## config.mk

```make
export PLATFORM = ihp-sg13g2
export DESIGN_NAME = run_ctrl_flat
export DESIGN_NICKNAME = d
export VERILOG_FILES = /design/src/rtl/run_ctrl_pkg.sv /design/src/rtl/run_ctrl_if.sv /design/src/rtl/run_ctrl_sat_counter.sv /design/src/rtl/run_ctrl.sv /design/src/flat_wrapper.sv
export SDC_FILE = /design/constraint.sdc
export NUM_CORES = 1
export LEC_CHECK = 0
export BUFFER_PORTS_ARGS = -buffer_cell sg13g2_buf_2
export CAP_MARGIN = 10
export CELL_PAD_IN_SITES_DETAIL_PLACEMENT = 0
export CELL_PAD_IN_SITES_GLOBAL_PLACEMENT = 2
export CORE_MARGIN = 35
export CORE_UTILIZATION = 29
export CTS_CLUSTER_SIZE = 5
export DETAILED_ROUTE_END_ITERATION = 10
export PLACE_DENSITY = 0.85
export SYNTH_ARGS = -nofsm -noshare
export SYNTH_HDL_FRONTEND = slang
export SYNTH_HIERARCHICAL = 1
export SYNTH_SLANG_ARGS = --single-unit
```

## constraint.sdc

```tcl
create_clock -name Clk -period 1.1 [get_ports Clk]
set_input_delay 0.055 -clock Clk [delete_from_list [all_inputs] [get_ports Clk]]
set_output_delay 0.055 -clock Clk [all_outputs]
set_load 0.1 [all_outputs]
```

## src/rtl/run_ctrl_pkg.sv

```systemverilog
// Shared types and defaults for the run controller: FSM states, program-select
// encodings and default entry addresses.
package run_ctrl_pkg;

    typedef enum logic [1:0] {
        StIdle,
        StLoad,
        StRun,
        StDone
    } state_e;

    typedef enum logic [1:0] {
        ProgSel0       = 2'd0,
        ProgSel1       = 2'd1,
        ProgSel2       = 2'd2,
        ProgSelInvalid = 2'd3
    } prog_sel_e;

    localparam int unsigned DefAddrWidth  = 10;
    localparam int unsigned DefCountWidth = 16;
    localparam int unsigned DefP0Base     = 0;
    localparam int unsigned DefP1Base     = 256;
    localparam int unsigned DefP2Base     = 512;
    localparam int unsigned DefWdogLimit  = 'hFFFF;

    function automatic logic sel_valid(input logic [1:0] sel);
        return sel != ProgSelInvalid;
    endfunction

endpackage

```

## src/rtl/run_ctrl_if.sv

```systemverilog
// Handshake and PC-control bundle between the requester/decoder side (master)
// and the run controller (slave).
interface run_ctrl_if #(
    parameter int unsigned A = 10,
    parameter int unsigned C = 16
);
    logic         Req;
    logic [1:0]   ProgSel;
    logic         Halt;
    logic         StallReq;
    logic         PcLoad;
    logic [A-1:0] PcLoadAddr;
    logic         PcEn;
    logic         Busy;
    logic         Done;
    logic         Err;
    logic         TimeOut;
    logic [C-1:0] CycleCount;

    modport master (
        output Req, ProgSel, Halt, StallReq,
        input  PcLoad, PcLoadAddr, PcEn, Busy, Done, Err, TimeOut, CycleCount
    );

    modport slave (
        input  Req, ProgSel, Halt, StallReq,
        output PcLoad, PcLoadAddr, PcEn, Busy, Done, Err, TimeOut, CycleCount
    );
endinterface

```

## src/rtl/run_ctrl_sat_counter.sv

```systemverilog
// Width-parameterised up-counter with synchronous clear that sticks at all-ones.
module sat_counter #(
    parameter int unsigned Width = 16
) (
    input  logic             Clk,
    input  logic             Reset,
    input  logic             clr_i,
    input  logic             en_i,
    output logic [Width-1:0] count_o
);
    logic [Width-1:0] count_q, count_d;

    always_comb begin
        count_d = count_q;
        if (clr_i) begin
            count_d = '0;
        end else if (en_i && (count_q != {Width{1'b1}})) begin
            count_d = count_q + Width'(1);
        end
    end

    always_ff @(posedge Clk) begin
        if (Reset) begin
            count_q <= '0;
        end else begin
            count_q <= count_d;
        end
    end

    assign count_o = count_q;

endmodule

```

## src/rtl/run_ctrl.sv

```systemverilog
// Run controller: selects a program entry point, loads the PC, then gates PC advance
// until halt. Optional watchdog compiled in with RUN_CTRL_WATCHDOG_EN.
module run_ctrl
    import run_ctrl_pkg::*;
#(
    parameter int unsigned A          = DefAddrWidth,
    parameter int unsigned C          = DefCountWidth,
    parameter int unsigned P0_BASE    = DefP0Base,
    parameter int unsigned P1_BASE    = DefP1Base,
    parameter int unsigned P2_BASE    = DefP2Base,
    parameter int unsigned WDOG_LIMIT = DefWdogLimit
) (
    input logic     Clk,
    input logic     Reset,
    run_ctrl_if.slave bus
);
`ifdef RUN_CTRL_WATCHDOG_EN
    localparam bit WdogEn = 1'b1;
`else
    localparam bit WdogEn = 1'b0;
`endif
    localparam logic [C:0] WdogLimit = (C+1)'(WDOG_LIMIT);

    state_e       state_q, state_d;
    logic [1:0]   sel_q, sel_d;
    logic         err_q, err_d;
    logic         timeout_q, timeout_d;
    logic         busy_q, busy_d;
    logic         done_q, done_d;
    logic         pc_load_q, pc_load_d;
    logic [A-1:0] pc_load_addr_q, pc_load_addr_d;
    logic [A-1:0] base_addr;
    logic [C-1:0] cycle_count;
    logic [C:0]   cycle_count_inc;
    logic         start, in_run, wdog_fire, pc_en;

    assign start           = (state_q == StIdle) && bus.Req;
    assign in_run          = (state_q == StRun);
    assign cycle_count_inc = {1'b0, cycle_count} + (C+1)'(1);
    // Fires on the RUN cycle that brings the count to the limit; halt wins.
    assign wdog_fire       = WdogEn && in_run && !bus.Halt && (cycle_count_inc >= WdogLimit);

    sat_counter #(
        .Width (C)
    ) u_cycle_cnt (
        .Clk     (Clk),
        .Reset   (Reset),
        .clr_i   (start),
        .en_i    (in_run),
        .count_o (cycle_count)
    );

    always_ff @(posedge Clk) begin
        if (Reset) begin
            state_q <= StIdle;
        end else begin
            state_q <= state_d;
        end
    end

    always_comb begin
        state_d = state_q;
        unique case (state_q)
            StIdle: if (bus.Req) state_d = sel_valid(bus.ProgSel) ? StLoad : StDone;
            StLoad: state_d = StRun;
            StRun:  if (bus.Halt || wdog_fire) state_d = StDone;
            StDone: if (!bus.Req) state_d = StIdle;
            default: state_d = StIdle;
        endcase
    end

    always_comb begin
        base_addr = '0;
        unique case (prog_sel_e'(sel_d))
            ProgSel0: base_addr = A'(P0_BASE);
            ProgSel1: base_addr = A'(P1_BASE);
            ProgSel2: base_addr = A'(P2_BASE);
            default:  base_addr = '0;
        endcase
    end

    always_comb begin
        pc_en          = in_run && !bus.StallReq && !bus.Halt && !wdog_fire;
        sel_d          = (start && sel_valid(bus.ProgSel)) ? bus.ProgSel : sel_q;
        err_d          = start ? !sel_valid(bus.ProgSel) : err_q;
        timeout_d      = start ? 1'b0 : (timeout_q || wdog_fire);
        busy_d         = (state_d == StLoad) || (state_d == StRun);
        done_d         = (state_d == StDone);
        pc_load_d      = (state_d == StLoad);
        pc_load_addr_d = pc_load_d ? base_addr : '0;
    end

    always_ff @(posedge Clk) begin
        if (Reset) begin
            sel_q          <= 2'd0;
            err_q          <= 1'b0;
            timeout_q      <= 1'b0;
            busy_q         <= 1'b0;
            done_q         <= 1'b0;
            pc_load_q      <= 1'b0;
            pc_load_addr_q <= '0;
        end else begin
            sel_q          <= sel_d;
            err_q          <= err_d;
            timeout_q      <= timeout_d;
            busy_q         <= busy_d;
            done_q         <= done_d;
            pc_load_q      <= pc_load_d;
            pc_load_addr_q <= pc_load_addr_d;
        end
    end

    assign bus.PcEn       = pc_en;
    assign bus.PcLoad     = pc_load_q;
    assign bus.PcLoadAddr = pc_load_addr_q;
    assign bus.Busy       = busy_q;
    assign bus.Done       = done_q;
    assign bus.Err        = err_q;
    assign bus.TimeOut    = timeout_q;
    assign bus.CycleCount = cycle_count;

endmodule
```

## src/flat_wrapper.sv

```systemverilog
// flat-port wrapper written by rule: the top's interface ports become plain ports
module run_ctrl_flat import run_ctrl_pkg::*;
#(
    parameter int unsigned A          = DefAddrWidth,
    parameter int unsigned C          = DefCountWidth,
    parameter int unsigned P0_BASE    = DefP0Base,
    parameter int unsigned P1_BASE    = DefP1Base,
    parameter int unsigned P2_BASE    = DefP2Base,
    parameter int unsigned WDOG_LIMIT = DefWdogLimit
)
  (Clk, Reset, bus_Req, bus_ProgSel, bus_Halt, bus_StallReq, bus_PcLoad, bus_PcLoadAddr, bus_PcEn, bus_Busy, bus_Done, bus_Err, bus_TimeOut, bus_CycleCount);
  run_ctrl_if #(.A(A), .C(C)) bus_i ();
  input logic Clk;
  input logic Reset;
  input wire logic [$bits(bus_i.Req)-1:0] bus_Req;
  input wire logic [$bits(bus_i.ProgSel)-1:0] bus_ProgSel;
  input wire logic [$bits(bus_i.Halt)-1:0] bus_Halt;
  input wire logic [$bits(bus_i.StallReq)-1:0] bus_StallReq;
  output wire logic [$bits(bus_i.PcLoad)-1:0] bus_PcLoad;
  output wire logic [$bits(bus_i.PcLoadAddr)-1:0] bus_PcLoadAddr;
  output wire logic [$bits(bus_i.PcEn)-1:0] bus_PcEn;
  output wire logic [$bits(bus_i.Busy)-1:0] bus_Busy;
  output wire logic [$bits(bus_i.Done)-1:0] bus_Done;
  output wire logic [$bits(bus_i.Err)-1:0] bus_Err;
  output wire logic [$bits(bus_i.TimeOut)-1:0] bus_TimeOut;
  output wire logic [$bits(bus_i.CycleCount)-1:0] bus_CycleCount;
  assign bus_i.Req = bus_Req;
  assign bus_i.ProgSel = bus_ProgSel;
  assign bus_i.Halt = bus_Halt;
  assign bus_i.StallReq = bus_StallReq;
  assign bus_PcLoad = bus_i.PcLoad;
  assign bus_PcLoadAddr = bus_i.PcLoadAddr;
  assign bus_PcEn = bus_i.PcEn;
  assign bus_Busy = bus_i.Busy;
  assign bus_Done = bus_i.Done;
  assign bus_Err = bus_i.Err;
  assign bus_TimeOut = bus_i.TimeOut;
  assign bus_CycleCount = bus_i.CycleCount;
  run_ctrl #(.A(A), .C(C), .P0_BASE(P0_BASE), .P1_BASE(P1_BASE), .P2_BASE(P2_BASE), .WDOG_LIMIT(WDOG_LIMIT)) u_core (.Clk(Clk), .Reset(Reset), .bus(bus_i));
endmodule
```

==> out/qor.yml, run 1 <==
global_route:
  grt_pass1_vias: 1171
  track_usage_pct: 2.85
  grt_max_degree: 9
  overflow: 0
  metal2_usage_pct: 6.82
  use_metal4_pct: 0
  grtUsagemetal3_pct: 4.78
  top_usage_layer: "Metal2"
  antenna_found_initial: 0
  grt_first_pass_wirelength_microns: 7620
clock_network:
  cts_tree: "done"
  cts_max_path_buffers: 2
  clk_pin_slew_ns: 0.05
  cts_max_level: 2
  cts-root-buf: "buf_4"
  clk_latency_ns: 0.19
  cts_buffers: 5
  cts.sinks: 24
worst_setup_path:
  worst_setup_path_start_kind: "register"
  crit_arrival_ns: 1.15
  end_kind: "register"
  crit_fanout: 4
  path_class: "register to register"
  required_ns: 1.18
sta:
  period_needed_ns: 1.07
  finalSetupViolCount: 0
  finalHoldViolations: 0
  worst_pin_slew_ns: 0.226
  relSlewSlack_pct: 91.0
  worst_slack_ns: 0.0275
  finalCritPeriodShare_pct: 97.5
  fmax_mhz: 932
  skew_ns: 0.00377
  fin_tns_setup_ns: 0
  hold_ws_ns: 0.0303
  rsz0062_at_grt: "yes"
  report.final.slew_viol_count: 0
  drv_fanout: 0
routing:
  ant_nets: 0
  avgViaCountPerCell: 5.12
  num_vias: 1111
  drc_errors: 0
  first_pass_iters: 4
  wirelength_microns: 5160
  drt_iter0_drc: 106
  wl_per_cell_microns: 23.8
floorplanning:
  core_area_sq_um: 7300
  nWellTaps: 0
  die-area_sq_um: 25100
  die_w_microns: 158
  initial_core_util_pct: 30.9
  rows: 22
  io_pins: 39
  die_h_microns: 158
yosys:
  netlist_instances: 141
  ys_seq_area_share_pct: 52.0
  ys_ff_latch: 24
  yosys_warnings: 5
  synth_cell_types: 28
  avgSynthCellArea_sq_um: 16.0
  ys.flop_type: "dfrbpq_1"
  synth_area_sq_um: 2260
place:
  placed_cells: 204
  place_area_sq_um: 2810
  routabilityCongestion: 0.515
  numPortBuffers: 29
  pre_cts_slack_ns: 0.0151
  dp_hpwl_microns: 4220
power:
  p_leak_nw: 280
  power_mw: 1.84
  pwr_density_cell_nw_per_um2: 615
  ir_worst_vdd_v: 0.00350
layout:
  post-route-util_pct: 40.9
  antenna_cells: 0
  n_fill_cell: 475
  syn2layout_area_growth_pct: 32.0
  drive_gt1_share_pct: 30.0
  final_common_cell: "buf_2"
  seq_area_sq_um: 1200
  final_cell_mix: "buf_2 (36), tiehi (24), nor2_1 (16), dfrbpq_2 (16), buf_1 (13)"
  multi_input_area_sq_um: 965
  final_nets: 223
  layout.cells.non_filler: 217
  final_area_sq_um: 2980
worst_hold_path:
  hold_class: "input pin to register"
job:
  cap_violations: 0
outcome:
  status: "completed"
-- where the power goes --
group	switching, mW	internal, mW	total, mW
sequential	0.00845	1.21	1.22
combinational	0.183	0.0477	0.231
clock	0.190	0.198	0.389
total	0.381	1.46	1.84
-- cells in the mapped netlist, types with 2 or more instances --
cell      instances  area, sq um
nor2_1           16          116
tiehi             2         14.5
mux2_1            2         36.3
or4_1             2         29.0
a21oi_1          12          109
nor4_2            2         43.5
nand3b_1          2         25.4
nor2b_1           5         45.4
a221oi_1          3         43.5
nand3_1           4         36.3
nand2_1           8         58.1
o21ai_1          12          109
buf_1            10         72.6
and2_1            2         18.1
inv_1             9         49.0
and3_1            2         25.4
nor3_1            7         63.5
dfrbpq_1         24         1180
nand4_1           6         65.3
or3_1             3         38.1
-- metal layers --
layer / wire (microns) / vias to the layer above
Metal1: - / 624
Metal2: 2840 / 481
Metal3: 2300 / 6
Metal4: 13 / 0
Metal5: 0 / -
-- cells by family (layout without fill, tap and decap cells) --
| logic type | Yosys count | in the layout | share of synthesized area (%) |
|---|---|---|---|
| other | 3 | 33 | 0.963 |
| muxes | 2 | 2 | 1.61 |
| and+or+nand+nor | 64 | 64 | 27.4 |
| buffers and inverters | 19 | 65 | 5.38 |
| AOI/OAI and AO/OA | 29 | 29 | 12.6 |
| DFF | 24 | 24 | 52.0 |
-- worst max-delay path: stages (launching register included) --
cell	delay [ns]
dfrbpq_1	0.19
nor2b_2	0.12
nand3_1	0.14
buf_2	0.12
nor4_2	0.18
nand3b_1	0.12
nor2b_1	0.08
-- path summary, 6_finish.rpt --
kind	from	endpoint	slack (ns)	depth (start not counted)
worst min-delay path	Reset	u_core/state_q[0]	0.03	2
worst max register to register	u_core/state_q[1]	u_core/u_cycle_cnt/count_o[14]	0.03	6
worst max-delay path	u_core/state_q[1]	u_core/u_cycle_cnt/count_o[14]	0.03	6
worst min register to register	u_core/u_cycle_cnt/count_o[5]	u_core/u_cycle_cnt/count_o[5]	0.31	2
-- flip-flops by register name, summed over array words and instances, names as in the netlist --
name                        flops
u_core/bus.Busy                 1
u_core/bus.Done                 1
u_core/bus.Err                  1
u_core/bus.PcLoad               1
u_core/bus.PcLoadAddr           2
u_core/state_q                  2
u_core/u_cycle_cnt/count_o     16
-- what timing repair did --
action | 4_1_cts | 5_1_grt
setup buffers | 0 | 3
hold buffers | 2 | 0
endpoints found under the hold margin | 2 | 0
gates resized for setup | 0 | 8
endpoints found under the setup margin | 0 | 14
-- cell type report --
type / instances / area share (%)
Multi-Input combinational cell: 95 / 32.3
Inverter: 9 / 1.64
Clock buffer: 8 / 3.16
Sequential cell: 24 / 40.4
Tie cell: 33 / 8.02
Timing Repair Buffer: 48 / 14.5
(Power assumes the default switching activity.)
==> inputs of run 2 (changes only) <==
GPL_TIMING_DRIVEN = 0   (was default)
==> out/qor.yml, run 2 (same netlist as run 1, synthesis figures left out) <==
clock_network:
  cts_tree: "done"
  clk_pin_slew_ns: 0.05
  cts.sinks: 24
  cts_max_path_buffers: 2
  clk_latency_ns: 0.19
  cts_max_level: 2
  cts_buffers: 5
  cts-root-buf: "buf_4"
worst_setup_path:
  crit_fanout: 4
  critPathSlowestCell: "or4_1"
  slowest_delay_ns: 0.23
  path_class: "register to register"
  crit_arrival_ns: 1.14
  crit_buf_inv: 2
  required_ns: 1.17
  worst_setup_path_start_kind: "register"
  end_kind: "register"
  path_cells: "nand4_1, buf_4, buf_1, or4_1, or3_1, a21oi_1"
  cp_top_family: "simple AND/OR/NAND/NOR gates"
place:
  dp_hpwl_microns: 4080
  placed_cells: 201
  place_area_sq_um: 2780
  numPortBuffers: 29
  routabilityCongestion: 0.521
routing:
  avgViaCountPerCell: 5.16
  drt_iter0_drc: 65
  topRoutingLayerUsed: "Metal4"
  wl_per_cell_microns: 22.9
  metal4_wirelength_microns: 216
  wirelength_microns: 5430
  wl_metal2_microns: 2850
  drc_errors: 0
  ant_nets: 0
  wl_metal3_microns: 2370
  num_vias: 1223
  first_pass_iters: 4
layout:
  final_common_cell: "buf_2"
  final_cell_mix: "buf_2 (32), buf_1 (31), tiehi (24), dfrbpq_2 (18), nor2_1 (15)"
  layout.cells.non_filler: 237
  final_area_sq_um: 3180
  drive_gt1_share_pct: 30.0
  syn2layout_area_growth_pct: 40.6
  largest_register_ffs: 16
  final_nets: 244
  antenna_cells: 0
sta:
  report.final.slew_viol_count: 0
  finalSetupViolCount: 0
  worst_pin_slew_ns: 0.275
  finalCritPeriodShare_pct: 97.6
  drv_fanout: 0
  rsz0062_at_grt: "yes"
  skew_ns: 0.00212
  fmax_mhz: 932
  fin_tns_setup_ns: 0
  finalHoldViolations: 0
  relSlewSlack_pct: 89.0
  hold_ws_ns: 0.0329
  period_needed_ns: 1.07
global_route:
  grt_pass1_vias: 1149
  grt_first_pass_wirelength_microns: 7770
  antenna_found_initial: 0
  grt_max_degree: 9
  overflow: 0
  track_usage_pct: 2.90
floorplanning:
  die_h_microns: 158
  initial_core_util_pct: 30.9
  rows: 22
  io_pins: 39
  die_w_microns: 158
  core_area_sq_um: 7300
  die-area_sq_um: 25100
  nWellTaps: 0
power:
  p_leak_nw: 264
  ir_worst_vdd_v: 0.00304
  power_mw: 1.84
  pwr_density_cell_nw_per_um2: 578
worst_hold_path:
  hold_class: "input pin to register"
job:
  cap_violations: 0
outcome:
  status: "completed"
-- run 2: worst paths after layout --
check,from,cells past startpoint,slack [ns],to
max,u_core/u_cycle_cnt/count_o[8],6,0.03,u_core/u_cycle_cnt/count_o[12]
min,Reset,2,0.03,u_core/bus.Err
max reg2reg,u_core/u_cycle_cnt/count_o[8],6,0.03,u_core/u_cycle_cnt/count_o[12]
min reg2reg,u_core/u_cycle_cnt/count_o[4],1,0.31,u_core/u_cycle_cnt/count_o[4]
-- run 2: final cells by class --
class                      instances  area (sq um)
fill                             483          4130
sequential                        24          1210
multi-input combinational         95           965
timing repair buffer              59           555
tie                               33           240
clock buffer                       7          87.1
buffer                            10          74.4
inverter                           9          49.0
-- run 2: per-layer routing --
layer	vias up	GRT usage, %
Metal4	0	0
Metal1	662	-
Metal3	37	4.66
Metal5	-	0
Metal2	524	7.22
-- run 2: power breakdown --
part | total [mW] | switching [mW] | internal (mW)
Clock | 0.374 | 0.186 | 0.188
Combinational | 0.243 | 0.184 | 0.0588
Sequential | 1.22 | 0.0104 | 1.21
-- run 2: per-stage QoR --
stage / util, % / setup slack [ns]
floorplan: - / -0.129
global placement: 38.0 / -0.212
detailed placement: 38.1 / -0.200
CTS: 41.3 / 0.000135
global route: 43.5 / -0.0353
finish: 43.5 / 0.0268
-- run 2: timing repair --
item	CTS	global route
hold endpoints to repair	2	0
setup buffers	10	17
gates cloned	0	0
gates resized for setup	4	8
hold buffers	2	0
endpoints found under the setup margin	16	16
pin swaps	6	10
==> inputs of run 3 (changes only) <==
PLACE_DENSITY = 0.72   (was 0.85)
==> out/qor.yml, run 3 (same netlist as run 1, synthesis figures left out) <==
floorplanning:
  die_w_microns: 158
  die-area_sq_um: 25100
  core_area_sq_um: 7300
  initial_core_util_pct: 30.9
  rows: 22
  die_h_microns: 158
  nWellTaps: 0
  io_pins: 39
place:
  routabilityCongestion: 0.509
  placed_cells: 201
  numPortBuffers: 29
  dp_hpwl_microns: 4210
  place_area_sq_um: 2780
power:
  pwr_density_cell_nw_per_um2: 603
  p_int_mw: 1.46
  p_sw_share_pct: 20.9
  p_seq_share_pct: 66.3
  p_sw_mw: 0.385
  power_mw: 1.84
  pwr-share-clk_pct: 20.5
  p_comb_share_pct: 13.2
  ir_worst_vdd_v: 0.00323
  p_leak_nw: 275
outcome:
  status: "completed"
global_route:
  grt_pass1_vias: 1148
  overflow: 0
  grt_first_pass_wirelength_microns: 7860
  antenna_found_initial: 0
  track_usage_pct: 2.93
  use_metal4_pct: 0
  metal2_usage_pct: 7.51
  grt_max_degree: 9
  grtUsagemetal3_pct: 4.54
  top_usage_layer: "Metal2"
worst_setup_path:
  path_class: "register to register"
  crit_fanout: 5
  r2r-end: "u_core/u_cycle_cnt/count_o[9]"
  crit_buf_inv: 1
  critPathSlowestCell: "dfrbpq_2"
  crit_arrival_ns: 1.12
  rrSetupSlack_ns: 0.04
  end_kind: "register"
  required_ns: 1.17
  r2r-start: "u_core/state_q[1]"
  r2r_cells: 6
  cp_top_family: "simple AND/OR/NAND/NOR gates"
  path_cells: "nor2b_2, and3_2, nand4_1, buf_2, or4_1, o21ai_1"
  worst_setup_path_start_kind: "register"
  slowest_delay_ns: 0.20
routing:
  avgViaCountPerCell: 5.08
  drt_iter0_drc: 77
  ant_nets: 0
  first_pass_iters: 4
  wirelength_microns: 5270
  drc_errors: 0
  wl_per_cell_microns: 23.7
  num_vias: 1128
sta:
  relSlewSlack_pct: 89.4
  period_needed_ns: 1.06
  worst_pin_slew_ns: 0.266
  skew_ns: 0.00599
  fin_tns_setup_ns: 0
  fmax_mhz: 945
  finalCritPeriodShare_pct: 96.1
  drv_fanout: 0
  finalHoldViolations: 0
  report.final.slew_viol_count: 0
  finalSetupViolCount: 0
  hold_ws_ns: 0.0289
  rsz0062_at_grt: "yes"
layout:
  final_cell_mix: "buf_2 (32), tiehi (24), dfrbpq_2 (18), buf_1 (17), nor2_1 (15)"
  drive_gt1_share_pct: 31.5
  final_area_sq_um: 3050
  layout.cells.non_filler: 222
  final_common_cell: "buf_2"
  final_nets: 229
  syn2layout_area_growth_pct: 35.0
  antenna_cells: 0
  largest_register_ffs: 16
clock_network:
  clk_latency_ns: 0.19
  cts-root-buf: "buf_4"
  cts_buffers: 5
  cts_max_path_buffers: 2
  cts_max_level: 2
  cts.sinks: 24
  cts_tree: "done"
  clk_pin_slew_ns: 0.05
worst_hold_path:
  hold_path_end: "u_core/bus.Done"
  hold_depth: 2
  min-delay-start: "Reset"
  hold_class: "input pin to register"
job:
  cap_violations: 0
==> run 3: layout make-up <==
class / count / area [sq um]
inverters: 9 / 49.0
flip-flops and latches: 24 / 1210
fillers: 482 / 4250
multi-input cells: 95 / 963
clock buffers: 7 / 87.1
tie cells: 33 / 240
repair buffers: 44 / 430
plain buffers: 10 / 74.4
==> run 3: stage by stage <==
step           setup slack (ns)  util, %
4_1_cts                 0.00918     41.4
3_3_place_gp             -0.192     38.0
3_5_place_dp             -0.189     38.1
6_report                 0.0424     41.8
5_1_grt                 -0.0165     41.8
2_1_floorplan            -0.129        -
==> run 3: worst max path at each step <==
stage / slack, ns / startpoint / cells past startpoint / end
final: 0.04 / u_core/state_q[1] / 6 / u_core/u_cycle_cnt/count_o[9]
after floorplan: -0.13 / u_core/u_cycle_cnt/count_o[2] / 4 / u_core/u_cycle_cnt/count_o[10]
after global placement: -0.19 / u_core/state_q[1] / 5 / u_core/u_cycle_cnt/count_o[10]
after CTS: 0.009 / u_core/state_q[1] / 6 / u_core/u_cycle_cnt/count_o[9]
after detailed placement: -0.19 / u_core/state_q[1] / 5 / u_core/u_cycle_cnt/count_o[9]
after global routing: -0.02 / u_core/state_q[1] / 6 / u_core/u_cycle_cnt/count_o[9]
==> run 3: power by group through the flow <==
| stage | combinational, mW | sequential [mW] | clock, mW |
|---|---|---|---|
| after floorplan | 0.122 | 1.29 | 0 |
| after detailed placement | 0.221 | 1.24 | 0 |
| final | 0.242 | 1.22 | 0.377 |
| after CTS | 0.235 | 1.22 | 0.403 |
| after global placement | 0.218 | 1.24 | 0 |
| after global routing | 0.259 | 1.22 | 0.437 |
==> run 3: routing by layer <==
layer | share of wire, % | routed length, microns
Metal2 | 57 | 3020
Metal5 | 0 | 0
Metal4 | 0.44 | 23
Metal3 | 42 | 2220
==> run 3: timing repair <==
action                                  in CTS  in global routing
hold buffers                                 2                  0
pin swaps                                    7                  5
resized for setup                            5                  5
endpoints found under the setup margin      16                 11
setup buffers                               10                  2
hold endpoints to repair                     2                  0
